Note: the PDK is modified. The flow below ran on IHP SG13G2 with a modified .lib file, in which the cells' delays, pin capacitances and power were randomly rescaled. The results are therefore not those of the original IHP SG13G2. The other PDK files (.lef, .gds, wire RC) are unchanged.

## src/rtl/switch_pkg.sv

```systemverilog
// Shared widths, word layout and scheduler state encoding for the egress metadata path.
package switch_pkg;

  localparam int PORT_W    = 2;
  localparam int META_W    = 29;
  localparam int VALID_BIT = 31;
  localparam int PORT_LSB  = 29;

  typedef logic [31:0]       meta_word_t;
  typedef logic [META_W-1:0] meta_t;

  typedef enum logic {IDLE, PRESENT} sched_state_t;

  function automatic meta_word_t pack_word(input logic vld, input logic [PORT_W-1:0] port,
                                           input meta_t meta);
    return {vld, port, meta};
  endfunction

endpackage

```

## src/rtl/egress_meta_scheduler_if.sv

```systemverilog
// Egress-side push bus plus the software read word/ack path of the metadata scheduler.
interface egress_meta_scheduler_if
  import switch_pkg::*;
#(
  parameter int NUM_PORTS = 4
) ();

  logic [NUM_PORTS-1:0]             meta_valid;
  logic [NUM_PORTS-1:0][META_W-1:0] meta_data;
  logic [NUM_PORTS-1:0]             meta_ready;
  meta_word_t                       interface_in;
  logic                             interface_out_ack;
  logic [15:0]                      drop_count;

  modport master (
    output meta_valid, meta_data, interface_out_ack,
    input  meta_ready, interface_in, drop_count
  );

  modport slave (
    input  meta_valid, meta_data, interface_out_ack,
    output meta_ready, interface_in, drop_count
  );

endinterface

```

## src/rtl/egress_meta_scheduler_meta_fifo.sv

```systemverilog
// Per-port record FIFO with synchronous clear; read data is the head entry (show-ahead).
// Full refuses push even when popping the same cycle; simultaneous push/pop keeps the count.
module meta_fifo #(
  parameter int DEPTH = 4,
  parameter int WIDTH = 29
) (
  input  logic             clk,
  input  logic             reset_n,
  input  logic             clr,
  input  logic             push,
  input  logic             pop,
  input  logic [WIDTH-1:0] wdata,
  output logic [WIDTH-1:0] rdata,
  output logic             full,
  output logic             empty
);

  localparam int AW = $clog2(DEPTH);

  logic [WIDTH-1:0] mem_q [DEPTH];
  logic [AW-1:0]    wr_ptr_q, wr_ptr_d, rd_ptr_q, rd_ptr_d;
  logic [AW:0]      cnt_q, cnt_d;
  logic             push_ok, pop_ok;

  assign full    = (cnt_q == (AW+1)'(DEPTH));
  assign empty   = (cnt_q == '0);
  assign push_ok = push && !full;
  assign pop_ok  = pop && !empty;
  assign rdata   = mem_q[rd_ptr_q];

  always_comb begin
    wr_ptr_d = push_ok ? wr_ptr_q + AW'(1) : wr_ptr_q;
    rd_ptr_d = pop_ok  ? rd_ptr_q + AW'(1) : rd_ptr_q;
    cnt_d    = cnt_q;
    if (push_ok && !pop_ok)      cnt_d = cnt_q + (AW+1)'(1);
    else if (!push_ok && pop_ok) cnt_d = cnt_q - (AW+1)'(1);
  end

  always_ff @(posedge clk) begin
    if (!reset_n || clr) begin
      wr_ptr_q <= '0;
      rd_ptr_q <= '0;
      cnt_q    <= '0;
    end else begin
      wr_ptr_q <= wr_ptr_d;
      rd_ptr_q <= rd_ptr_d;
      cnt_q    <= cnt_d;
    end
  end

  always_ff @(posedge clk) begin
    if (push_ok) mem_q[wr_ptr_q] <= wdata;
  end

endmodule

```

## src/rtl/egress_meta_scheduler.sv

```systemverilog
// Round-robin picks one buffered egress record into a holding register polled by software.
// Latency: push to held word in 2 edges; an entry retires only on the first ack edge after a valid read.
module egress_meta_scheduler
  import switch_pkg::*;
#(
  parameter int NUM_PORTS  = 4,
  parameter int FIFO_DEPTH = 4
) (
  input  logic                    clk,
  input  logic                    reset_n,
  input  logic                    experimenting,
  egress_meta_scheduler_if.slave  bus
);

  logic [NUM_PORTS-1:0] fifo_full, fifo_empty, fifo_push, fifo_pop, drop;
  meta_t                fifo_rdata [NUM_PORTS];

  sched_state_t         state_q, state_d;
  logic                 hold_valid_q, hold_valid_d;
  logic [PORT_W-1:0]    hold_port_q, hold_port_d;
  meta_t                hold_meta_q, hold_meta_d;
  logic [PORT_W-1:0]    rr_last_q, rr_last_d;
  logic [15:0]          drop_count_q, drop_count_d;
  logic [16:0]          drop_sum;
  logic                 ack_d_q, seen_valid_q;
  logic                 consume, grant_vld;
  logic [PORT_W-1:0]    grant, idx;

  for (genvar p = 0; p < NUM_PORTS; p++) begin : g_fifo
    meta_fifo #(.DEPTH(FIFO_DEPTH), .WIDTH(META_W)) u_fifo (
      .clk     (clk),
      .reset_n (reset_n),
      .clr     (!experimenting),
      .push    (fifo_push[p]),
      .pop     (fifo_pop[p]),
      .wdata   (bus.meta_data[p]),
      .rdata   (fifo_rdata[p]),
      .full    (fifo_full[p]),
      .empty   (fifo_empty[p])
    );
  end

  assign bus.meta_ready   = experimenting ? ~fifo_full : '0;
  assign fifo_push        = bus.meta_valid & bus.meta_ready;
  assign drop             = experimenting ? (bus.meta_valid & fifo_full) : '0;
  assign bus.interface_in = pack_word(hold_valid_q, hold_port_q, hold_meta_q);
  assign bus.drop_count   = drop_count_q;

  // Rising ack only counts if the read it answers saw a valid word.
  assign consume = bus.interface_out_ack && !ack_d_q && seen_valid_q;

  always_comb begin
    drop_sum = {1'b0, drop_count_q};
    for (int p = 0; p < NUM_PORTS; p++) drop_sum = drop_sum + 17'(drop[p]);
    drop_count_d = drop_sum[16] ? 16'hFFFF : drop_sum[15:0];
  end

  always_comb begin
    grant_vld = 1'b0;
    grant     = '0;
    idx       = '0;
    for (int i = 1; i <= NUM_PORTS; i++) begin
      idx = PORT_W'((int'(rr_last_q) + i) % NUM_PORTS);
      if (!grant_vld && !fifo_empty[idx]) begin
        grant_vld = 1'b1;
        grant     = idx;
      end
    end
  end

  always_comb begin
    state_d      = state_q;
    hold_valid_d = hold_valid_q;
    hold_port_d  = hold_port_q;
    hold_meta_d  = hold_meta_q;
    rr_last_d    = rr_last_q;
    fifo_pop     = '0;
    if (!experimenting) begin
      state_d      = IDLE;
      hold_valid_d = 1'b0;
      hold_port_d  = '0;
      hold_meta_d  = '0;
    end else begin
      case (state_q)
        IDLE: if (grant_vld) begin
          fifo_pop[grant] = 1'b1;
          hold_valid_d    = 1'b1;
          hold_port_d     = grant;
          hold_meta_d     = fifo_rdata[grant];
          rr_last_d       = grant;
          state_d         = PRESENT;
        end
        PRESENT: if (consume) begin
          hold_valid_d = 1'b0;
          hold_port_d  = '0;
          hold_meta_d  = '0;
          state_d      = IDLE;
        end
        default: state_d = IDLE;
      endcase
    end
  end

  always_ff @(posedge clk) begin
    if (!reset_n) begin
      state_q      <= IDLE;
      hold_valid_q <= 1'b0;
      hold_port_q  <= '0;
      hold_meta_q  <= '0;
      rr_last_q    <= PORT_W'(NUM_PORTS - 1);
      drop_count_q <= '0;
      ack_d_q      <= 1'b0;
      seen_valid_q <= 1'b0;
    end else begin
      state_q      <= state_d;
      hold_valid_q <= hold_valid_d;
      hold_port_q  <= hold_port_d;
      hold_meta_q  <= hold_meta_d;
      rr_last_q    <= rr_last_d;
      drop_count_q <= drop_count_d;
      ack_d_q      <= bus.interface_out_ack;
      seen_valid_q <= hold_valid_q;
    end
  end

endmodule
```

## src/flat_wrapper.sv

```systemverilog
// flat-port wrapper written by rule: the top's interface ports become plain ports
module egress_meta_scheduler_flat import switch_pkg::*;
#(
  parameter int NUM_PORTS  = 4,
  parameter int FIFO_DEPTH = 4
)
  (clk, reset_n, experimenting, bus_meta_valid, bus_meta_data, bus_interface_out_ack, bus_meta_ready, bus_interface_in, bus_drop_count);
  egress_meta_scheduler_if #(.NUM_PORTS(NUM_PORTS)) bus_i ();
  input  logic clk;
  input  logic reset_n;
  input  logic experimenting;
  input wire logic [$bits(bus_i.meta_valid)-1:0] bus_meta_valid;
  input wire logic [$bits(bus_i.meta_data)-1:0] bus_meta_data;
  input wire logic [$bits(bus_i.interface_out_ack)-1:0] bus_interface_out_ack;
  output wire logic [$bits(bus_i.meta_ready)-1:0] bus_meta_ready;
  output wire logic [$bits(bus_i.interface_in)-1:0] bus_interface_in;
  output wire logic [$bits(bus_i.drop_count)-1:0] bus_drop_count;
  assign bus_i.meta_valid = bus_meta_valid;
  assign bus_i.meta_data = bus_meta_data;
  assign bus_i.interface_out_ack = bus_interface_out_ack;
  assign bus_meta_ready = bus_i.meta_ready;
  assign bus_interface_in = bus_i.interface_in;
  assign bus_drop_count = bus_i.drop_count;
  egress_meta_scheduler #(.NUM_PORTS(NUM_PORTS), .FIFO_DEPTH(FIFO_DEPTH)) u_core (.clk(clk), .reset_n(reset_n), .experimenting(experimenting), .bus(bus_i));
endmodule
```

## config.mk

```make
export PLATFORM = ihp-sg13g2
export DESIGN_NAME = egress_meta_scheduler_flat
export DESIGN_NICKNAME = d
export VERILOG_FILES = /design/src/rtl/switch_pkg.sv /design/src/rtl/egress_meta_scheduler_if.sv /design/src/rtl/egress_meta_scheduler_meta_fifo.sv /design/src/rtl/egress_meta_scheduler.sv /design/src/flat_wrapper.sv
export SDC_FILE = /design/constraint.sdc
export NUM_CORES = 1
export LEC_CHECK = 0
export BUFFER_PORTS_ARGS = -buffer_cell sg13g2_buf_2
export CORE_MARGIN = 22
export CORE_UTILIZATION = 35
export DETAILED_ROUTE_END_ITERATION = 8
export HOLD_SLACK_MARGIN = 0.06
export LIB_FILES = /design/modified/sg13g2_stdcell_typ_1p20V_25C.lib
export PLACE_DENSITY = 0.57
export SYNTH_ARGS = -nofsm -noshare
export SYNTH_HDL_FRONTEND = slang
export SYNTH_SLANG_ARGS = --single-unit
```

## constraint.sdc

```tcl
create_clock -name clk -period 2.39 [get_ports clk]
set_input_delay 0.1195 -clock clk [delete_from_list [all_inputs] [get_ports clk]]
set_output_delay 0.1195 -clock clk [all_outputs]
set_load 0.01 [all_outputs]
```

## ihp-sg13g2_excerpts/config.mk

```make
# Some lines of ihp-sg13g2/config.mk
# A value set with ?= is a default, which the design's own settings replace.
export DONT_USE_CELLS += \
sg13g2_lgcp_1 \
sg13g2_sighold \
sg13g2_slgcp_1 \
sg13g2_dfrbp_2
export IO_PLACER_V ?= Metal2
export IO_PLACER_H ?= Metal3
export CORE_MARGIN ?= 17.5
export PLACE_DENSITY ?= 0.65
export MIN_ROUTING_LAYER    ?= Metal2
export MAX_ROUTING_LAYER    ?= Metal5
```

## ihp-sg13g2_excerpts/tech.lef

```lef
# Some lines of ihp-sg13g2/lef/sg13g2_tech.lef
LAYER Metal2
  TYPE ROUTING ;
  DIRECTION VERTICAL ;
  PITCH 0.48 ;
  WIDTH 0.20 ;
END Metal2
LAYER Metal3
  TYPE ROUTING ;
  DIRECTION HORIZONTAL ;
  PITCH 0.42 ;
  WIDTH 0.20 ;
END Metal3
LAYER Metal4
  TYPE ROUTING ;
  DIRECTION VERTICAL ;
  PITCH 0.48 ;
  WIDTH 0.20 ;
END Metal4
LAYER Metal5
  TYPE ROUTING ;
  DIRECTION HORIZONTAL ;
  PITCH 0.42 ;
  WIDTH 0.20 ;
END Metal5
# Some lines of ihp-sg13g2/lef/sg13g2_stdcell.lef
SITE CoreSite
  CLASS CORE ;
  SIZE 0.48 BY 3.78 ;
END CoreSite
```

## ihp-sg13g2_excerpts/setRC.tcl

```tcl
# Some lines of ihp-sg13g2/setRC.tcl
# kohm/um and pF/um, for estimates until the routed wires are extracted.
set_layer_rc -layer Metal2 -resistance 2.53519E-03 -capacitance 1.69121E-04
set_layer_rc -layer Metal3 -resistance 1.54329E-03 -capacitance 1.82832E-04
set_layer_rc -layer Metal4 -resistance 6.31424E-04 -capacitance 1.66454E-04
set_layer_rc -layer Metal5 -resistance 6.84051E-04 -capacitance 8.57431E-05
set_wire_rc -signal -resistance 2.07259E-03 -capacitance 1.73072E-04
set_wire_rc -clock -resistance 2.48603E-03 -capacitance 1.44812E-04
```

## ihp-sg13g2_excerpts/modified/cells.lib

```liberty
/* modified .lib: these are not the original PDK's values */
/* An excerpt, not the whole library; the values are the modified ones that the flow read. Cells:
   for some kinds of gate, the type with the most total area after synthesis of run 1. Some cells of
   the worst setup path after layout of run 1 are included. Delay tables are given for some arcs of
   that path, cut to the rows and columns near its slews and loads. Where several tables fit an
   arc's edges, the slowest sets its delay; tables that set no delay on this path are left out.
   Further tables are examples, with their first few index points only. Other cells, attributes and
   tables are omitted. */
/* /design/modified/sg13g2_stdcell_typ_1p20V_25C.lib (modified) */
library (sg13g2_stdcell_typ_1p20V_25C) {
  delay_model : table_lookup;
  capacitive_load_unit (1,pf);
  leakage_power_unit : "1pW";
  time_unit : "1ns";
  voltage_unit : "1V";
  nom_voltage : 1.2;
  power_lut_template (POWER_7x7ds1) {
    variable_1 : input_transition_time;
    variable_2 : total_output_net_capacitance;
  }
  lu_table_template (TIMING_DELAY_7x7ds1) {
    variable_1 : input_net_transition;
    variable_2 : total_output_net_capacitance;
  }
  power_lut_template (passive_POWER_7x1ds1) {
    variable_1 : input_transition_time;
  }
  cell (sg13g2_a21oi_1) {
    area : 9.072;
    pin (Y) {
      direction : "output";
      function : "!((A1*A2)+B1)";
      max_capacitance : 0.3;
      timing () {
        related_pin : "A2";
        timing_sense : negative_unate;
        timing_type : combinational;
        cell_fall (TIMING_DELAY_7x7ds1) {
          index_1 ("0.0966, 0.174, 0.3294");
          index_2 ("0.001, 0.0234");
          values ( \
            "0.0797777, 0.193141", \
            "0.100601, 0.228715", \
            "0.129565, 0.287383" \
          );
        }
      }
    }
    pin (A1) {
      direction : "input";
      capacitance : 0.00379754;
    }
    pin (A2) {
      direction : "input";
      capacitance : 0.00384236;
    }
    pin (B1) {
      direction : "input";
      capacitance : 0.00362665;
    }
  }
  cell (sg13g2_a22oi_1) {
    area : 10.8486;
    cell_leakage_power : 380.49;
    pin (Y) {
      direction : "output";
      function : "!((A1*A2)+(B1*B2))";
      max_capacitance : 0.3;
    }
    pin (A1) {
      direction : "input";
      capacitance : 0.00391055;
    }
    pin (A2) {
      direction : "input";
      capacitance : 0.00390057;
    }
    pin (B1) {
      direction : "input";
      capacitance : 0.00382772;
    }
    pin (B2) {
      direction : "input";
      capacitance : 0.00379939;
    }
  }
  cell (sg13g2_and2_1) {
    area : 9.072;
    cell_leakage_power : 295.862;
    pin (X) {
      direction : "output";
      function : "(A*B)";
      max_capacitance : 0.3;
    }
    pin (A) {
      direction : "input";
      capacitance : 0.00264426;
    }
    pin (B) {
      direction : "input";
      capacitance : 0.00263756;
    }
  }
  cell (sg13g2_and3_1) {
    area : 12.7008;
    pin (X) {
      direction : "output";
      function : "(A*B*C)";
      max_capacitance : 0.3;
      timing () {
        related_pin : "B";
        timing_sense : positive_unate;
        timing_type : combinational;
        cell_rise (TIMING_DELAY_7x7ds1) {
          index_1 ("0.174, 0.3294");
          index_2 ("0.0234, 0.039, 0.0648");
          values ( \
            "0.205064, 0.244439, 0.308517", \
            "0.238068, 0.277353, 0.341528" \
          );
        }
      }
    }
    pin (A) {
      direction : "input";
      capacitance : 0.00263715;
    }
    pin (B) {
      direction : "input";
      capacitance : 0.00261499;
    }
    pin (C) {
      direction : "input";
      capacitance : 0.00262338;
    }
  }
  cell (sg13g2_buf_1) {
    area : 7.2576;
    cell_leakage_power : 167.682;
    pin (X) {
      direction : "output";
      function : "A";
      max_capacitance : 0.3;
      internal_power () {
        related_pin : "A";
        rise_power (POWER_7x7ds1) {
          index_1 ("0.0186, 0.0966, 0.174");
          index_2 ("0.001, 0.0234");
          values ( \
            "0.00514298, 0.00551198", \
            "0.00489874, 0.0052012", \
            "0.00493294, 0.00515481" \
          );
        }
      }
    }
    pin (A) {
      direction : "input";
      capacitance : 0.00210495;
    }
  }
  cell (sg13g2_buf_2) {
    area : 9.072;
    pin (X) {
      direction : "output";
      function : "A";
      max_capacitance : 0.6;
      timing () {
        related_pin : "A";
        timing_sense : positive_unate;
        timing_type : combinational;
        cell_rise (TIMING_DELAY_7x7ds1) {
          index_1 ("0.3294, 0.6408");
          index_2 ("0.0468, 0.078");
          values ( \
            "0.257283, 0.305523", \
            "0.322279, 0.370012" \
          );
        }
      }
    }
    pin (A) {
      direction : "input";
      capacitance : 0.00243591;
    }
  }
  cell (sg13g2_dfrbpq_1) {
    area : 48.9888;
    cell_leakage_power : 668.776;
    pin (Q) {
      direction : "output";
      function : "IQ";
      max_capacitance : 0.3;
      timing () {
        related_pin : "CLK";
        timing_sense : non_unate;
        timing_type : rising_edge;
        cell_fall (TIMING_DELAY_7x7ds1) {
          index_1 ("0.0186, 0.0966");
          index_2 ("0.0234, 0.039, 0.0648");
          values ( \
            "0.202844, 0.236419, 0.291833", \
            "0.239447, 0.273155, 0.32854" \
          );
        }
      }
    }
    pin (CLK) {
      direction : "input";
      capacitance : 0.00312974;
      internal_power () {
        rise_power (passive_POWER_7x1ds1) {
          index_1 ("0.0186, 0.0966");
          values ( \
            "0.0128143, 0.0123662" \
          );
        }
      }
    }
    pin (D) {
      direction : "input";
      capacitance : 0.00160417;
    }
    pin (RESET_B) {
      direction : "input";
      capacitance : 0.00574793;
    }
    ff (IQ,IQN) {
      clear : "RESET_B'";
      clocked_on : "CLK";
      next_state : "D";
    }
  }
  cell (sg13g2_inv_1) {
    area : 5.4432;
    cell_leakage_power : 126.636;
    pin (Y) {
      direction : "output";
      function : "!(A)";
      max_capacitance : 0.3;
      timing () {
        related_pin : "A";
        timing_sense : negative_unate;
        timing_type : combinational;
        cell_rise (TIMING_DELAY_7x7ds1) {
          index_1 ("0.0186, 0.0966");
          index_2 ("0.001, 0.0234");
          values ( \
            "0.0232381, 0.0959335", \
            "0.0450117, 0.143938" \
          );
        }
      }
    }
    pin (A) {
      direction : "input";
      capacitance : 0.00275275;
    }
  }
  cell (sg13g2_mux2_1) {
    area : 18.144;
    cell_leakage_power : 421.24;
    pin (X) {
      direction : "output";
      function : "(!S*A0)+(S*A1)";
      max_capacitance : 0.3;
      timing () {
        related_pin : "A0";
        timing_sense : positive_unate;
        timing_type : combinational;
        cell_rise (TIMING_DELAY_7x7ds1) {
          index_1 ("0.0186, 0.0966, 0.174");
          index_2 ("0.001, 0.0234, 0.039");
          values ( \
            "0.0606548, 0.114873, 0.148953", \
            "0.08792, 0.142394, 0.176548", \
            "0.106474, 0.161633, 0.195897" \
          );
        }
      }
      internal_power () {
        related_pin : "S";
        rise_power (POWER_7x7ds1) {
          index_1 ("0.0186, 0.0966");
          index_2 ("0.001, 0.0234, 0.039");
          values ( \
            "0.0102568, 0.0106868, 0.0107179", \
            "0.0101535, 0.0105618, 0.0106278" \
          );
        }
      }
    }
    pin (A0) {
      direction : "input";
      capacitance : 0.00311422;
    }
    pin (A1) {
      direction : "input";
      capacitance : 0.00323076;
    }
    pin (S) {
      direction : "input";
      capacitance : 0.00565635;
    }
  }
  cell (sg13g2_nand3_1) {
    area : 9.072;
    cell_leakage_power : 224.065;
    pin (Y) {
      direction : "output";
      function : "!(A*B*C)";
      max_capacitance : 0.3;
      timing () {
        related_pin : "A";
        timing_sense : negative_unate;
        timing_type : combinational;
        cell_rise (TIMING_DELAY_7x7ds1) {
          index_1 ("0.0186, 0.0966");
          index_2 ("0.001, 0.0234, 0.039");
          values ( \
            "0.026131, 0.0911749, 0.135279", \
            "0.0502801, 0.135015, 0.180537" \
          );
        }
      }
    }
    pin (A) {
      direction : "input";
      capacitance : 0.00276458;
    }
    pin (B) {
      direction : "input";
      capacitance : 0.00288911;
    }
    pin (C) {
      direction : "input";
      capacitance : 0.00286;
    }
  }
  cell (sg13g2_nor2_1) {
    area : 7.2576;
    cell_leakage_power : 232.186;
    pin (Y) {
      direction : "output";
      function : "!(A+B)";
      max_capacitance : 0.3;
    }
    pin (A) {
      direction : "input";
      capacitance : 0.00431777;
    }
    pin (B) {
      direction : "input";
      capacitance : 0.00414507;
    }
  }
  cell (sg13g2_nor3_1) {
    area : 9.072;
    pin (Y) {
      direction : "output";
      function : "!(A+B+C)";
      max_capacitance : 0.3;
      timing () {
        related_pin : "B";
        timing_sense : negative_unate;
        timing_type : combinational;
        cell_rise (TIMING_DELAY_7x7ds1) {
          index_1 ("0.0966, 0.174");
          index_2 ("0.001, 0.0234");
          values ( \
            "0.0984126, 0.304872", \
            "0.114671, 0.331636" \
          );
        }
      }
    }
    pin (A) {
      direction : "input";
      capacitance : 0.00427559;
    }
    pin (B) {
      direction : "input";
      capacitance : 0.00429161;
    }
    pin (C) {
      direction : "input";
      capacitance : 0.00411624;
    }
  }
  cell (sg13g2_nor4_1) {
    area : 10.8864;
    pin (Y) {
      direction : "output";
      function : "!(A+B+C+D)";
      max_capacitance : 0.3;
      timing () {
        related_pin : "B";
        timing_sense : negative_unate;
        timing_type : combinational;
        cell_rise (TIMING_DELAY_7x7ds1) {
          index_1 ("0.0186, 0.0966, 0.174");
          index_2 ("0.001, 0.0234");
          values ( \
            "0.113192, 0.385372", \
            "0.138756, 0.412189", \
            "0.155851, 0.433613" \
          );
        }
      }
    }
    pin (A) {
      direction : "input";
      capacitance : 0.00424118;
    }
    pin (B) {
      direction : "input";
      capacitance : 0.00426426;
    }
    pin (C) {
      direction : "input";
      capacitance : 0.00422071;
    }
    pin (D) {
      direction : "input";
      capacitance : 0.00402228;
    }
  }
  cell (sg13g2_o21ai_1) {
    area : 9.072;
    cell_leakage_power : 250.747;
    pin (Y) {
      direction : "output";
      function : "!((A1+A2)*B1)";
      max_capacitance : 0.3;
      timing () {
        related_pin : "A1";
        timing_sense : negative_unate;
        timing_type : combinational;
        cell_rise (TIMING_DELAY_7x7ds1) {
          index_1 ("0.0186, 0.0966, 0.174");
          index_2 ("0.001, 0.0234, 0.039");
          values ( \
            "0.0915729, 0.306369, 0.453448", \
            "0.130627, 0.350764, 0.498231", \
            "0.156021, 0.388758, 0.536765" \
          );
        }
      }
    }
    pin (A1) {
      direction : "input";
      capacitance : 0.0043493;
    }
    pin (A2) {
      direction : "input";
      capacitance : 0.00430937;
    }
    pin (B1) {
      direction : "input";
      capacitance : 0.00414042;
    }
  }
  cell (sg13g2_or3_1) {
    area : 12.7008;
    cell_leakage_power : 281.642;
    pin (X) {
      direction : "output";
      function : "(A+B+C)";
      max_capacitance : 0.3;
      timing () {
        related_pin : "A";
        timing_sense : positive_unate;
        timing_type : combinational;
        cell_rise (TIMING_DELAY_7x7ds1) {
          index_1 ("0.0186, 0.0966");
          index_2 ("0.001, 0.0234");
          values ( \
            "0.0548729, 0.112367", \
            "0.0896257, 0.147455" \
          );
        }
      }
    }
    pin (A) {
      direction : "input";
      capacitance : 0.00241263;
    }
    pin (B) {
      direction : "input";
      capacitance : 0.0023507;
    }
    pin (C) {
      direction : "input";
      capacitance : 0.00223486;
    }
  }
  cell (sg13g2_tiehi) {
    area : 7.2576;
    cell_leakage_power : 76.0666;
    pin (L_HI) {
      direction : "output";
      function : "1";
    }
  }
  cell (sg13g2_xnor2_1) {
    area : 14.5152;
    cell_leakage_power : 305.784;
    pin (Y) {
      direction : "output";
      function : "!(A^B)";
      max_capacitance : 0.3;
    }
    pin (A) {
      direction : "input";
      capacitance : 0.00528448;
    }
    pin (B) {
      direction : "input";
      capacitance : 0.00478301;
    }
  }
  cell (sg13g2_xor2_1) {
    area : 14.5152;
    pin (X) {
      direction : "output";
      function : "(A^B)";
      max_capacitance : 0.3;
      timing () {
        related_pin : "B";
        timing_sense : positive_unate;
        timing_type : combinational;
        when : "!A";
        cell_fall (TIMING_DELAY_7x7ds1) {
          index_1 ("0.0186, 0.0966");
          index_2 ("0.001, 0.0234");
          values ( \
            "0.0882513, 0.154645", \
            "0.122274, 0.190242" \
          );
        }
      }
    }
    pin (A) {
      direction : "input";
      capacitance : 0.00540055;
    }
    pin (B) {
      direction : "input";
      capacitance : 0.00482747;
    }
  }
}
```

The following results are with the modified .lib, not the original.
## After elaboration in Yosys (flattened, before gate mapping)

Memories as Yosys holds them, arrays and structs flattened. A register that Yosys moved wholly into a read port is not among the register bits.
Cells that the tools add are included.

| word-level totals | value |
|---|---|
| bits in registers | 81 |
| bits in writable memories | 464 |
| output and inout port bits | 52 |
| logic and storage cells | 187 |
| memories | 4 |

| operators by class | value |
|---|---|
| $add $sub $neg | 24 |
| magnitude comparators | 7 |
| eq/ne operators | 6 |
| multiplexer cells | 63 |
| bitwise operators | 5 |
| reductions and logical operators | 58 |

Memory list:

| memory | depth | width | rd ports | clocked after Yosys merged registers in | wr ports | line | RTL |
|---|---|---|---|---|---|---|---|
| u_core.g_fifo[0].u_fifo.mem_q | 4 | 29 | 1 | 1 | 1 | egress_meta_scheduler_meta_fifo.sv:20 | `logic [WIDTH-1:0] mem_q [DEPTH];` |
| u_core.g_fifo[1].u_fifo.mem_q | 4 | 29 | 1 | 1 | 1 | egress_meta_scheduler_meta_fifo.sv:20 |  |
| u_core.g_fifo[2].u_fifo.mem_q | 4 | 29 | 1 | 1 | 1 | egress_meta_scheduler_meta_fifo.sv:20 |  |
| u_core.g_fifo[3].u_fifo.mem_q | 4 | 29 | 1 | 1 | 1 | egress_meta_scheduler_meta_fifo.sv:20 |  |

Operators by type and width:

| operator | number |
|---|---|
| $mux 29 | 4 |
| $bmux 29 s2 | 1 |
| $pmux 29 s2 | 1 |
| $add 17x1->17 | 3 |
| $mux 2 | 14 |
| $logic_not 1->1 | 24 |
| $mux 3 | 8 |
| $logic_and 1x1->1 | 22 |
| $mux 1 | 21 |
| $add 2x1->2 const B | 10 |
| $mux 4 | 5 |
| $add 16x1->17 | 1 |
| $mux 16 | 1 |
| $lt 2x3->1 const B | 5 |
| $add 3x1->3 const B | 4 |
| $eq 3x3->1 const B | 4 |
| $logic_not 3->1 | 4 |
| $sub 3x1->3 const B | 4 |
| $and 4x4->4 | 2 |
| $bmux 1 s2 | 4 |
| $reduce_bool 2->1 | 4 |
| $add 2x2->2 const B | 2 |
| $not 4->4 | 1 |
| $pmux 1 s2 | 2 |
| other kinds (11) | 12 |

## Logic depth before layout (Yosys ltp)

Gate-level depths: netlist of run 1.

| depth | value |
|---|---|
| word-level depth | 23 |
| gate-level depth with buffers | 14 |

## Cells and area by module

A second synthesis of run 1 with hierarchy kept.

| unflattened totals | value |
|---|---|
| cell total of the unflattened synthesis | 1723 |
| area total of the unflattened synthesis | 47029.9 um^2 |

Modules (own cells, without submodules):

| module | times used | cells an instance | area an instance (um^2) |
|---|---|---|---|
| meta_fifo | 4 | 346 | 10253.2 |
| egress_meta_scheduler | 1 | 339 | 6017.2 |

## Worst setup path before layout of run 1

No wires, ideal clock.

| path | value |
|---|---|
| kind | flip-flop to flip-flop |
| from | reg u_core.g_fifo[0].u_fifo.cnt_q[0] |
| to | reg u_core.drop_count_q[1] (netlist: u_core.bus.drop_count[1]) |
| setup time | 0.129 ns |
| data arrival time | 1.682 ns |
| required time | 2.261 ns |
| slack | 0.579 ns |
| stages on the path, launching flop included | 15 |
| path buffers | 6 |
| clock period less this slack | 1.811 ns |
| cells stage by stage | dfrbpq_1 > buf_8 > nor2_1 > nand3_1 > buf_8 > xor2_1 > mux2_2 > buf_8 > a21o_1 > buf_4 > a21oi_2 > buf_8 > nand4_1 > buf_4 > a21oi_2 |

| between the ends | value |
|---|---|
| cells in the longest elaborated chain, start to end | 8 |

Ends and longest elaborated chain:

| what | line | RTL |
|---|---|---|
| start: declaration | egress_meta_scheduler_meta_fifo.sv:22 | `logic [AW:0] cnt_q, cnt_d;` |
| start signal: assignment | egress_meta_scheduler_meta_fifo.sv:47 | `cnt_q <= cnt_d;` |
| $eq 3x3->1 | egress_meta_scheduler_meta_fifo.sv:25 | `assign full = (cnt_q == (AW+1)'(DEPTH));` |
| $and 4x4->4 | egress_meta_scheduler.sv:45 | `assign drop = experimenting ? (bus.meta_valid & fifo_full) : '0;` |
| $mux 4 | egress_meta_scheduler.sv:45 |  |
| $add 16x1->17 | egress_meta_scheduler.sv:54 | `for (int p = 0; p < NUM_PORTS; p++) drop_sum = drop_sum + 17'(drop[p]);` |
| $add 17x1->17 (3 in series) | egress_meta_scheduler.sv:54 |  |
| $mux 16 | egress_meta_scheduler.sv:55 | `drop_count_d = drop_sum[16] ? 16'hFFFF : drop_sum[15:0];` |
| end signal: assignment | egress_meta_scheduler.sv:120 | `drop_count_q <= drop_count_d;` |
| end: declaration | egress_meta_scheduler.sv:23 | `logic [15:0] drop_count_q, drop_count_d;` |

No other way between the ends.
A chain may end at the register's enable or synchronous reset.

## Worst setup path in the final report of run 1

| path | value |
|---|---|
| from | reg u_core.g_fifo[1].u_fifo.cnt_q[0] |
| to | reg u_core.g_fifo[2].u_fifo.cnt_q[2] |

| between the ends | value |
|---|---|
| cells in the longest elaborated chain, start to end | 23 |
| elaborated cells between the ends (all ways) | 39 |

Ends and longest elaborated chain:

| what | line | RTL |
|---|---|---|
| start: declaration | egress_meta_scheduler_meta_fifo.sv:22 |  |
| start signal: assignment | egress_meta_scheduler_meta_fifo.sv:47 |  |
| $logic_not 3->1 * | egress_meta_scheduler_meta_fifo.sv:26 | `assign empty = (cnt_q == '0);` |
| $bmux 1 s2 | egress_meta_scheduler.sv:64 | `if (!grant_vld && !fifo_empty[idx]) begin` |
| $mux 1 (implied by the code) | egress_meta_scheduler.sv:64 |  |
| $logic_not 1->1 | egress_meta_scheduler.sv:64 |  |
| $logic_and 1x1->1 | egress_meta_scheduler.sv:64 |  |
| $mux 1 | egress_meta_scheduler.sv:64 |  |
| $logic_not 1->1 | egress_meta_scheduler.sv:64 |  |
| $logic_and 1x1->1 | egress_meta_scheduler.sv:64 |  |
| [7 not listed] | n/a |  |
| $demux 1 s2 | egress_meta_scheduler.sv:86 | `fifo_pop[grant] = 1'b1;` |
| $mux 4 * | egress_meta_scheduler.sv:85 | `IDLE: if (grant_vld) begin` |
| $mux 4 * | egress_meta_scheduler.sv:84 | `case (state_q)` |
| $mux 4 * | egress_meta_scheduler.sv:78 | `if (!experimenting) begin` |
| $logic_and 1x1->1 * | egress_meta_scheduler_meta_fifo.sv:28 | `assign pop_ok = pop && !empty;` |
| $logic_not 1->1 | egress_meta_scheduler_meta_fifo.sv:35 | `if (push_ok && !pop_ok) cnt_d = cnt_q + (AW+1)'(1);` |
| $logic_and 1x1->1 | egress_meta_scheduler_meta_fifo.sv:35 |  |
| $mux 3 or $reduce_bool 2->1 (tied branches) | n/a |  |
| end signal: assignment | egress_meta_scheduler_meta_fifo.sv:47 |  |
| end: declaration | egress_meta_scheduler_meta_fifo.sv:22 |  |

Mark *: on every way between the ends. The rest lies on a longest branch, timed or not. The select of a mux whose other input is x is not followed.

## Cells and area after synthesis of run 1, for the excerpt's cell types

Instances and area:

| cell | number | area of all instances (um^2) |
|---|---|---|
| dfrbpq_1 | 553 | 27090.8 |
| mux2_1 | 467 | 8473.2 |
| buf_1 | 223 | 1618.4 |
| xnor2_1 | 25 | 362.9 |
| buf_2 | 39 | 353.8 |
| a22oi_1 | 32 | 347.2 |
| nor2_1 | 43 | 312.1 |
| inv_1 | 43 | 234.1 |
| nand3_1 | 24 | 217.7 |
| a21oi_1 | 23 | 208.7 |
| xor2_1 | 13 | 188.7 |
| nor3_1 | 16 | 145.2 |
| o21ai_1 | 13 | 117.9 |
| and2_1 | 11 | 99.8 |
| and3_1 | 3 | 38.1 |
| or3_1 | 2 | 25.4 |
| nor4_1 | 2 | 21.8 |
| tiehi | 1 | 7.3 |
| types not in the excerpt (20) | 250 | 6932.8 |
| total | 1783 | 46795.8 |

## Slew, load and delay along the final worst setup path of run 1

Loads are pin plus wire capacitance. Wire resistance can move a delay away from a plain table lookup.

| start of the path | value |
|---|---|
| kind | flip-flop to flip-flop |
| launch clock arrival | 0.3725 ns |

Arcs:

| cell | arc | edges | wire delay to the input (ns) | slew at the input (ns) | load (pF) | arc delay (ns) | arrival at the output (ns) |
|---|---|---|---|---|---|---|---|
| dfrbpq_1 | CLK -> Q | rise -> fall | 0.0000 | 0.0287 | 0.0310 | 0.2239 | 0.5964 |
| nor3_1 | B -> Y | fall -> rise | 0.0003 | 0.0975 | 0.0170 | 0.2465 | 0.8431 |
| a21oi_1 | A2 -> Y | rise -> fall | 0.0003 | 0.2492 | 0.0061 | 0.1473 | 0.9907 |
| nor4_1 | B -> Y | fall -> rise | 0.0001 | 0.0959 | 0.0196 | 0.3656 | 1.3564 |
| buf_2 | A -> X | rise -> rise | 0.0001 | 0.3906 | 0.0745 | 0.3118 | 1.6684 |
| and3_1 | B -> X | rise -> rise | 0.0004 | 0.1788 | 0.0361 | 0.2379 | 1.9067 |
| and2_1 | B -> X | rise -> rise | 0.0003 | 0.1401 | 0.0060 | 0.1151 | 2.0222 |
| a22oi_1 | A2 -> Y | rise -> fall | 0.0001 | 0.0366 | 0.0059 | 0.0842 | 2.1065 |
| xor2_1 | B -> X | fall -> fall | 0.0000 | 0.0819 | 0.0058 | 0.1303 | 2.2368 |
| nor2_1 | B -> Y | fall -> rise | 0.0001 | 0.0707 | 0.0026 | 0.0622 | 2.2991 |

| at the end point | value |
|---|---|
| data arrival time | 2.2991 ns |
| required time | 2.6403 ns |
| slack | 0.3412 ns |

The following results are with the modified .lib, not the original.
==> impl_metrics.ini, run 1 <==
[worst_setup_path]
cp.required_ns = 2.64
startpoint_type = flip-flop
ff2ff_setup_slack_ns = 0.34
startpoint = u_core.g_fifo[1].u_fifo.cnt_q[0]
timing.rr.start = u_core.g_fifo[1].u_fifo.cnt_q[0]
crit_end = u_core.g_fifo[2].u_fifo.cnt_q[2]
crit_path_end_kind = flip-flop
crit_fanout = 6
worstRegToRegCells = 9
critPathKind = reg -> reg
worst-endpoint-arrival_ns = 2.30
reg2reg_to = u_core.g_fifo[2].u_fifo.cnt_q[2]

[synth]
synthCells = 1783
ys_warn_count = 1
syn_area_per_cell_um2 = 26.2
ys_types = 38
netlist_area_um2 = 46800
yosysSeqAreaShare_pct = 57.9
synth-seq-cells = 553

[drt]
firstDrtPassIters = 7
routedWlPerCell_um = 34.6
drc_errors = 0
routed_via_density = 5.70
vias = 14900
drt-initial-drc-count = 549
drt_wl_total_um = 90200
antenna_left = 0

[sta]
rsz0062_at_grt = false
fin_ws_ns = 0.341
timing.setup.tns_ns = 0
hold_viol = 0
slew_violations = 0
max_freq_mhz = 488
clock_skew_ns = 0.00970
post-route-period-util_pct = 85.7
setup_viol = 0
drv_fanout = 1
period_needed_ns = 2.05
timing.hold.ws_ns = 0.133
tightest_slew_ns = 0.712
relSlewSlack_pct = 71.6

[grt]
metal3_usage_pct = 12.0
antenna_found_initial = 0
grt_first_pass_wirelength_um = 132000
grt-busiest-layer = Metal2
grt_max_degree = 17
use_metal2_pct = 16.4
gr-total-overflow = 0
first_global_vias = 16800
gr-usage-metal4_pct = 0
grt_util_all_layers_pct = 7.01

[cts]
cts_buffer_depth = 3
cts.sinks = 553
path_clk_slew_ns = 0.03
htreeDepth = 4
cts_root_buf = buf_16
cts_resized = 0
cts_inserted_buffers = 87
clk_latency_ns = 0.37
tritoncts = done

[die]
die-height_um = 410
die_w_um = 410
rows = 96
core_um2 = 133000
num_io_pins = 176
dieArea_um2 = 168000
tapCellCount = 0
initial_utilization_pct = 35.3

[outcome]
status = finished with violations
violations = fanout limit

[place]
post-place-ws_ns = 0.363
port_buffers = 175
hpwl_um = 71200
gp_congestion = 0.480

[final_layout]
diodes = 0
layout.nets = 2722
drive_gt1_share_pct = 13.5
post-route-util_pct = 43.5
final_cell_mix = dfrbpq_1, tiehi, mux2_1
area_growth_pct = 23.3
n_fill_cell = 7504

[job]
maxCapViolCount = 0

[power]
vdd_drop_max_mv = 4.52
leakagePower_uw = 6.84
power_uw = 27200
power_density_nw_per_um2 = 472

[min_path]
hold_path.class = in -> reg
[through the flow]
| step | std cells | instance area (um^2) |
|---|---|---|
| CTS | 2608 | 57700 |
| global placement | 2389 | 51300 |
| finish | 2608 | 57700 |
| detailed placement | 2389 | 51300 |
| floorplan | 2335 | 50800 |
| global route | 2608 | 57700 |
[how the worst min path moves through the flow]
| stage | endpoint | slack (ns) | from | cells after the start |
|---|---|---|---|---|
| floorplan | u_core.ack_d_q | 0.20 | bus_interface_out_ack | 1 |
| CTS | u_core.rr_last_q[1] | 0.07 | experimenting | 4 |
| global route | u_core.rr_last_q[1] | 0.08 | experimenting | 4 |
| global placement | u_core.g_fifo[2].u_fifo.mem_q[0][24] | 0.28 | u_core.g_fifo[2].u_fifo.mem_q[0][24] | 1 |
| finish | u_core.rr_last_q[1] | 0.13 | experimenting | 4 |
| detailed placement | u_core.g_fifo[0].u_fifo.mem_q[0][9] | 0.28 | u_core.g_fifo[0].u_fifo.mem_q[0][9] | 1 |
[synth_stat cells]
cell type | number | area share, %
a21o_1 | 2 | 0.054
a21oi_1 | 23 | 0.45
a21oi_2 | 14 | 0.43
a221oi_1 | 4 | 0.12
a22oi_1 | 32 | 0.74
and2_1 | 11 | 0.21
and3_1 | 3 | 0.081
and4_1 | 3 | 0.093
buf_1 | 223 | 3.5
buf_16 | 3 | 0.29
buf_2 | 39 | 0.76
buf_4 | 6 | 0.19
buf_8 | 11 | 0.55
dfrbpq_1 | 553 | 58
inv_1 | 43 | 0.50
mux2_1 | 467 | 18
mux2_2 | 1 | 0.043
mux4_1 | 145 | 12
nand2_1 | 27 | 0.42
nand2b_1 | 4 | 0.078
nand3_1 | 24 | 0.47
nand3b_1 | 5 | 0.14
nand4_1 | 8 | 0.19
nor2_1 | 43 | 0.67
nor2_2 | 4 | 0.093
nor2b_1 | 7 | 0.14
nor3_1 | 16 | 0.31
nor3_2 | 1 | 0.035
nor4_1 | 2 | 0.047
nor4_2 | 1 | 0.047
o21ai_1 | 13 | 0.25
or2_1 | 2 | 0.039
or3_1 | 2 | 0.054
or3_2 | 1 | 0.031
or4_1 | 1 | 0.031
tiehi | 1 | 0.016
xnor2_1 | 25 | 0.78
xor2_1 | 13 | 0.40
[flip-flops by register name (all words and copies together), names as in the netlist, named ones only]
signal,count
u_core.ack_d_q,1
u_core.bus.drop_count,16
u_core.g_fifo.u_fifo.cnt_q,12
u_core.g_fifo.u_fifo.mem_q,464
u_core.g_fifo.u_fifo.rd_ptr_q,8
u_core.g_fifo.u_fifo.wr_ptr_q,8
u_core.hold_meta_q,29
u_core.hold_port_q,2
u_core.hold_valid_q,1
u_core.rr_last_q,2
u_core.seen_valid_q,1
u_core.state_q,1
[cells by family after synthesis]
family                    synth area share (%)
xor gates and xnor gates                  1.18
muxes                                     30.0
AOI/OAI and AO/OA                         2.05
and+or+nand+nor                           3.16
DFF                                       57.9
buffers and inverters                     5.75
other                                   0.0155
[critical path: stages, from the launching register on]
cell and delay [ns]:
dfrbpq_1 0.22, nor3_1 0.25, a21oi_1 0.15, nor4_1 0.37, buf_2 0.31, and3_1 0.24
and2_1 0.12, a22oi_1 0.08, xor2_1 0.13, nor2_1 0.06
[where the power goes]
part           switching, uW  total [uW]  internal [uW]
combinational           1010        2500           1490
sequential               407       16500          16100
clock                   2940        8270           5320
[cell type report]
cell class	count	area [um^2]	share of cell area (%)
tie	553	4010	6.96
sequential	553	27100	47.0
clock buffer	98	4410	7.65
clock inverter	1	18.1	0.0315
multi-input combinational	904	17000	29.5
inverter	43	234	0.406
timing repair buffer	456	4900	8.49
[per-layer routing]
metal	routed length, um	share of wire [%]
Metal2	47100	52
Metal3	42500	47
Metal4	574	0.64
Metal5	7	0.0078
[timing repair]
| item | CTS | global route |
|---|---|---|
| setup buffers | 0 | 0 |
| hold buffers | 120 | 0 |
| endpoints found under the hold margin | 470 | 0 |
Note: power is estimated with default switching activity, not from simulation.
==> inputs of run 2 (changes only) <==
Settings changed: ABC_AREA set to 1.
The following results are with the modified .lib, not the original.
==> run 2 against run 1 <==
  * The flow still finishes with violations (fanout limit)
  * Clock skew grew 0.0025 ns
  * Clock power grew 0.8%
  * Core utilization grew 1.1 points
  * First-iteration DRC count grew 89%
  * Register-to-register slack lost 0.27 ns
  * Synthesized cell count grew 67%
  * Critical path depth grew 13
  * Area after synthesis grew 3.7%
  * Critical path type is now in -> reg
==> impl_metrics.ini, run 2 <==
[outcome]
status = finished with violations
violations = fanout limit

[synth]
synthCells = 2974
ys_types = 34
yosys.area.top_type = dfrbpq_1
synth_ff_type = dfrbpq_1
synth-seq-cells = 553
synth.most_common_cell = dfrbpq_1
yosysSeqAreaShare_pct = 55.8
synth_top_cells_by_count = dfrbpq_1, o21ai_1, nand2_1, inv_1, buf_1
syn_area_per_cell_um2 = 16.3
synthTopCellsByArea = dfrbpq_1, o21ai_1, nand2_1
ys_warn_count = 1
netlist.area_leader.share_pct = 55.8
netlist_area_um2 = 48500

[sta]
drv_fanout = 1
post-route-period-util_pct = 98.9
hold_viol = 0
period_needed_ns = 2.36
relSlewSlack_pct = 77.9
rsz0062_at_grt = true
max_freq_mhz = 423
clock_skew_ns = 0.0122
setup_viol = 0
fin_ws_ns = 0.0260
tightest_slew_ns = 0.555
slew_violations = 0

[worst_setup_path]
critPathKind = in -> reg
timing.rr.start = u_core.g_fifo[0].u_fifo.cnt_q[1]
cp.required_ns = 2.67
reg2reg_to = u_core.bus.drop_count[0]
ff2ff_setup_slack_ns = 0.07
worst-endpoint-arrival_ns = 2.64
crit_fanout = 6
startpoint_type = primary input
crit_path_end_kind = flip-flop
worstRegToRegCells = 22

[cts]
tritoncts = done
path_clk_slew_ns = 0.03
cts.sinks = 553
htreeDepth = 4
cts_root_buf = buf_16
cts_inserted_buffers = 87
cts_buffer_depth = 3
clk_latency_ns = 0.39

[power]
power_density_nw_per_um2 = 544
vdd_drop_max_mv = 9.97
power_uw = 33400
leakagePower_uw = 7.00

[min_path]
min_delay_worst_endpoint = u_core.g_fifo[0].u_fifo.mem_q[1][27]
hold_depth = 3
min_from = bus_meta_data[27]
hold_path.class = in -> reg

[final_layout]
layout_commonest_cell = tiehi
drive_gt1_share_pct = 11.5
diodes = 0
final_cell_mix = tiehi, dfrbpq_1, o21ai_1
n_fill_cell = 8269
layout.nets = 4102
largest_register_ffs = 464
layout.cells.non_filler = 3988
area_growth_pct = 26.6
top_register = u_core.g_fifo.u_fifo.mem_q

[drt]
metal2_length_um = 56300
wl_metal4_um = 1670
vias = 21300
routed_via_density = 5.34
dr.max_layer_used = Metal5
drc_errors = 0
routedWlPerCell_um = 27.0
drt_wl_total_um = 108000
antenna_left = 0
wl_metal3_um = 49500
firstDrtPassIters = 5
drt-initial-drc-count = 1035

[die]
dieArea_um2 = 173000
initial_utilization_pct = 35.2
tapCellCount = 0
die-height_um = 416
num_io_pins = 176
rows = 98
core_um2 = 138000
die_w_um = 416

[grt]
first_global_vias = 22100
grt_util_all_layers_pct = 8.02
antenna_found_initial = 0
grt_max_degree = 17
grt_first_pass_wirelength_um = 159000
gr-total-overflow = 0

[place]
place_inst = 3747
gp_congestion = 0.504
hpwl_um = 85400
post-place-ws_ns = -0.144
port_buffers = 175

[job]
maxCapViolCount = 0
==> run 2: cell types whose count changed in the layout (fill, tap and decap cells not counted), moves of 145 or more <==
cell	before	now
inv_1	43	280
nand2_1	27	451
mux4_1	145	0
mux2_1	467	167
o21ai_1	13	489
buf_1	106	257
a21oi_1	23	189
==> run 2: layout make-up <==
class | count | area [um^2] | area share, %
clock inverters | 1 | 18.1 | 0.0295
multi-input cells | 1841 | 17600 | 28.7
inverters | 305 | 1730 | 2.81
flip-flops and latches | 553 | 27100 | 44.1
clock buffers | 98 | 4410 | 7.18
tie cells | 553 | 4010 | 6.53
repair buffers | 637 | 6540 | 10.6
==> run 2: metrics by stage <==
stage	TNS [ns]	util (%)	hold slack (ns)	cell area, um^2
global placement	-0.219	39.6	0.272	54600
finish	0	44.6	0.127	61500
CTS	0	44.3	0.0630	61100
global route	-3.20	44.6	0.0672	61500
floorplan	0	-	0.200	52500
detailed placement	-0.889	39.6	0.277	54600
==> run 2: worst max path at each step <==
stage	start	end	slack, ns	depth (start not counted)
3_3_place_gp	u_core.g_fifo[0].u_fifo.cnt_q[0]	u_core.hold_meta_q[5]	-0.1	21
4_1_cts	u_core.g_fifo[0].u_fifo.cnt_q[0]	u_core.hold_meta_q[10]	0.01	22
3_5_place_dp	u_core.g_fifo[0].u_fifo.cnt_q[0]	u_core.hold_meta_q[5]	-0.14	21
2_1_floorplan	u_core.g_fifo[0].u_fifo.cnt_q[0]	u_core.bus.drop_count[13]	0.12	22
5_1_grt	u_core.g_fifo[0].u_fifo.cnt_q[1]	u_core.bus.drop_count[0]	-0.13	22
6_report	experimenting	u_core.bus.drop_count[0]	0.03	22
==> run 2: critical path, stage by stage <==
cell	delay, ns
dlygate4sd3_1	0.39
buf_2	0.11
and2_1	0.11
nand3_1	0.14
nand2_2	0.06
nand3_1	0.10
and2_2	0.11
xnor2_1	0.12
nand2_2	0.07
nand2_2	0.05
nand4_1	0.18
nor2b_2	0.09
nand4_1	0.17
nor2b_2	0.11
nand4_1	0.17
nor2b_2	0.10
nand3_1	0.10
buf_2	0.13
buf_8	0.10
nand2_2	0.03
nand2_2	0.05
inv_2	0.03
==> run 2: what timing repair did <==
| item | CTS | global route |
|---|---|---|
| setup buffers | 3 | 19 |
| hold buffers | 120 | 0 |
| cloned | 0 | 0 |
| resized for setup | 12 | 68 |
| endpoints found under the hold margin | 446 | 0 |
| setup endpoints to repair | 29 | 71 |
| pin swaps | 5 | 37 |
==> run 2: power breakdown <==
part	internal, uW	switching, uW	total [uW]
logic	2900	4750	7650
clock network	5320	3020	8340
registers	16700	702	17400
==> run 2: cells by family (layout without fill, tap and decap cells) <==
family	Yosys count	after routing	synth area share, %
DFF	553	553	55.8
muxes	167	167	6.24
other	1	553	0.0150
and+or+nand+nor	913	913	15.0
buffers and inverters	579	1041	8.07
AOI/OAI and AO/OA	736	736	14.1
xor gates and xnor gates	25	25	0.748
==> run 2: metal layers <==
layer   global-route usage, %  up-vias
Metal3                   13.6      259
Metal5                 0.0314        -
Metal4                 0.0389        6
Metal2                   18.9     9425
Metal1                      -    11600
==> inputs of run 3 (changes only) <==
Settings changed: CELL_PAD_IN_SITES_DETAIL_PLACEMENT set to 1, CELL_PAD_IN_SITES_GLOBAL_PLACEMENT set to 2, PLACE_DENSITY 0.57 to 0.77, SLEW_MARGIN set to 30.
The following results are with the modified .lib, not the original.
==> run 3 against run 2 <==
  * The run ends with fanout limit, setup timing unresolved
  * Design area increased by 0.48%
  * Worst hold slack improved by 0.011 ns
  * Setup slack got worse by 0.078 ns
  * Clock skew about the same
  * Core utilization increased by 0.21 points
  * Non-clock buffer count increased by 11
  * Clock-buffer cell count unchanged
  * Die area unchanged
  * Global-route usage increased by 0.61 points
  * Largest cell class unchanged
  * Highest routed layer is now Metal4
==> impl_metrics.ini, run 3 (same netlist as run 2, synthesis figures left out) <==
[die]
die-height_um = 416
dieArea_um2 = 173000
tapCellCount = 0
die_w_um = 416
initial_utilization_pct = 35.2
rows = 98
num_io_pins = 176
core_um2 = 138000

[grt]
antenna_found_initial = 0
grt_first_pass_wirelength_um = 171000
first_global_vias = 23300
grt_util_all_layers_pct = 8.63
gr-total-overflow = 0
grt_max_degree = 17

[drt]
drt_wl_total_um = 115000
vias = 21400
wl_metal4_um = 851
routedWlPerCell_um = 28.8
firstDrtPassIters = 5
metal2_length_um = 61700
wl_metal3_um = 52700
drc_errors = 0
routed_via_density = 5.35
drt-initial-drc-count = 726
antenna_left = 0

[sta]
rsz0062_at_grt = true
slew_violations = 0
drv_fanout = 1
fin_ws_ns = -0.0519
max_freq_mhz = 410
period_needed_ns = 2.44
relSlewSlack_pct = 75.8
hold_viol = 0
setup_viol = 14
tightest_slew_ns = 0.608
clock_skew_ns = 0.0118
post-route-period-util_pct = 102

[cts]
cts_inserted_buffers = 87
tritoncts = done
htreeDepth = 4
cts_buffer_depth = 3
cts_root_buf = buf_16
path_clk_slew_ns = 0.03
clk_latency_ns = 0.38
cts.sinks = 553

[worst_setup_path]
reg2reg_to = u_core.bus.drop_count[12]
worst-endpoint-arrival_ns = 2.72
path_buf_inv = 4
crit_path_end_kind = flip-flop
cp.required_ns = 2.66
worstRegToRegCells = 21
startpoint = u_core.g_fifo[0].u_fifo.cnt_q[1]
startpoint_type = flip-flop
slowest_delay_ns = 0.18
slowest_stage = dfrbpq_2
crit_fanout = 6
worst_path_most_repeated_cell = nand2_2
ff2ff_setup_slack_ns = -0.05
crit_family = simple AND/OR/NAND/NOR gates
critPathKind = reg -> reg
timing.rr.start = u_core.g_fifo[0].u_fifo.cnt_q[1]
crit_chain = nor2_2 > buf_1 > nand3_1 > nand2_2 > nand3_1 > and2_2 > xnor2_1 > nand2_2 > nand2_2 > nand4_1 > nor2b_2 > nand4_1 > buf_2 > nor2b_2 > nand4_1 > nor2b_2 > nand3_1 > buf_4 > nand2_2 > nand2_2 > inv_2

[min_path]
hold_path.class = in -> reg
min_from = bus_meta_data[22]
hold_depth = 3
min_delay_worst_endpoint = u_core.g_fifo[0].u_fifo.mem_q[2][22]

[final_layout]
n_fill_cell = 9324
layout_commonest_cell = tiehi
fin_area_um2 = 61800
layout.nets = 4113
top_register = u_core.g_fifo.u_fifo.mem_q
drive_gt1_share_pct = 11.3
largest_register_ffs = 464
final_cell_mix = tiehi, dfrbpq_1, o21ai_1
area_growth_pct = 27.2
diodes = 0

[power]
leakagePower_uw = 6.57
power_density_nw_per_um2 = 558
vdd_drop_max_mv = 20.0

[place]
post-place-ws_ns = -0.0992
gp_congestion = 0.498
place_area_um2 = 54600
port_buffers = 175
hpwl_um = 91300

[outcome]
violations = fanout limit, setup timing
status = finished with violations

[job]
maxCapViolCount = 0
run 3: changes by cell type in the layout (fill, tap and decap cells not counted), sizes merged:
cell / change
buf: +14
dlygate4sd3: -3
run 3: how the worst max path moves through the flow:
stage          slack (ns)                                to  cells after the start
2_1_floorplan        0.12         u_core.bus.drop_count[13]                     22
3_3_place_gp        -0.01         u_core.bus.drop_count[12]                     20
3_5_place_dp         -0.1            u_core.hold_meta_q[25]                     18
4_1_cts              0.02  u_core.g_fifo[3].u_fifo.cnt_q[2]                     19
5_1_grt             -0.32         u_core.bus.drop_count[12]                     21
6_report            -0.05         u_core.bus.drop_count[12]                     21
run 3: worst register-to-register path, stage delays in order (launching register included):
cell and delay [ns]:
dfrbpq_2 0.18, nor2_2 0.11, buf_1 0.11, nand3_1 0.10, nand2_2 0.05, nand3_1 0.12
and2_2 0.12, xnor2_1 0.13, nand2_2 0.08, nand2_2 0.05, nand4_1 0.18, nor2b_2 0.11
nand4_1 0.11, buf_2 0.13, nor2b_2 0.06, nand4_1 0.16, nor2b_2 0.10, nand3_1 0.16
buf_4 0.17, nand2_2 0.04, nand2_2 0.04, inv_2 0.03
run 3: area by class of cell:
type	count	area [um^2]	share of cell area (%)
clock buffer	98	4410	7.15
clock inverter	1	18.1	0.0294
inverter	305	1740	2.82
multi-input combinational	1841	17700	28.6
sequential	553	27100	43.9
tie	553	4010	6.50
timing repair buffer	648	6790	11.0
run 3: metrics by stage:
step                      TNS (ns)  total power [uW]  hold WS [ns]  cells  util [%]
final                       -0.603             34500         0.138   3999      44.8
after global routing         -7.58             35900        0.0761   3999      44.8
after CTS                        0             33500        0.0618   3974      44.3
after detailed placement     -1.35             25000         0.279   3745      39.6
after global placement     -0.0714             24800         0.278   3743      39.6
after floorplan                  0             21600         0.200   3526         -
run 3: repair_timing:
action	4_1_cts	5_1_grt
setup buffers	14	26
hold buffers	116	1
pin swaps	2	35
hold endpoints to repair	449	1
endpoints found under the setup margin	31	73
gates cloned	0	0
resized for setup	12	85
run 3: where the power goes:
part	switching [uW]	internal [uW]
combinational	5070	3630
sequential	710	16700
clock	3030	5320
total	8800	25700
run 3: metal layers:
layer   up-vias  track usage, %  share of wire, %
Metal5        -               0                 0
Metal3      136            14.4                46
Metal2     9616            20.7                54
Metal4        0               0              0.74
Metal1    11600               -                 -
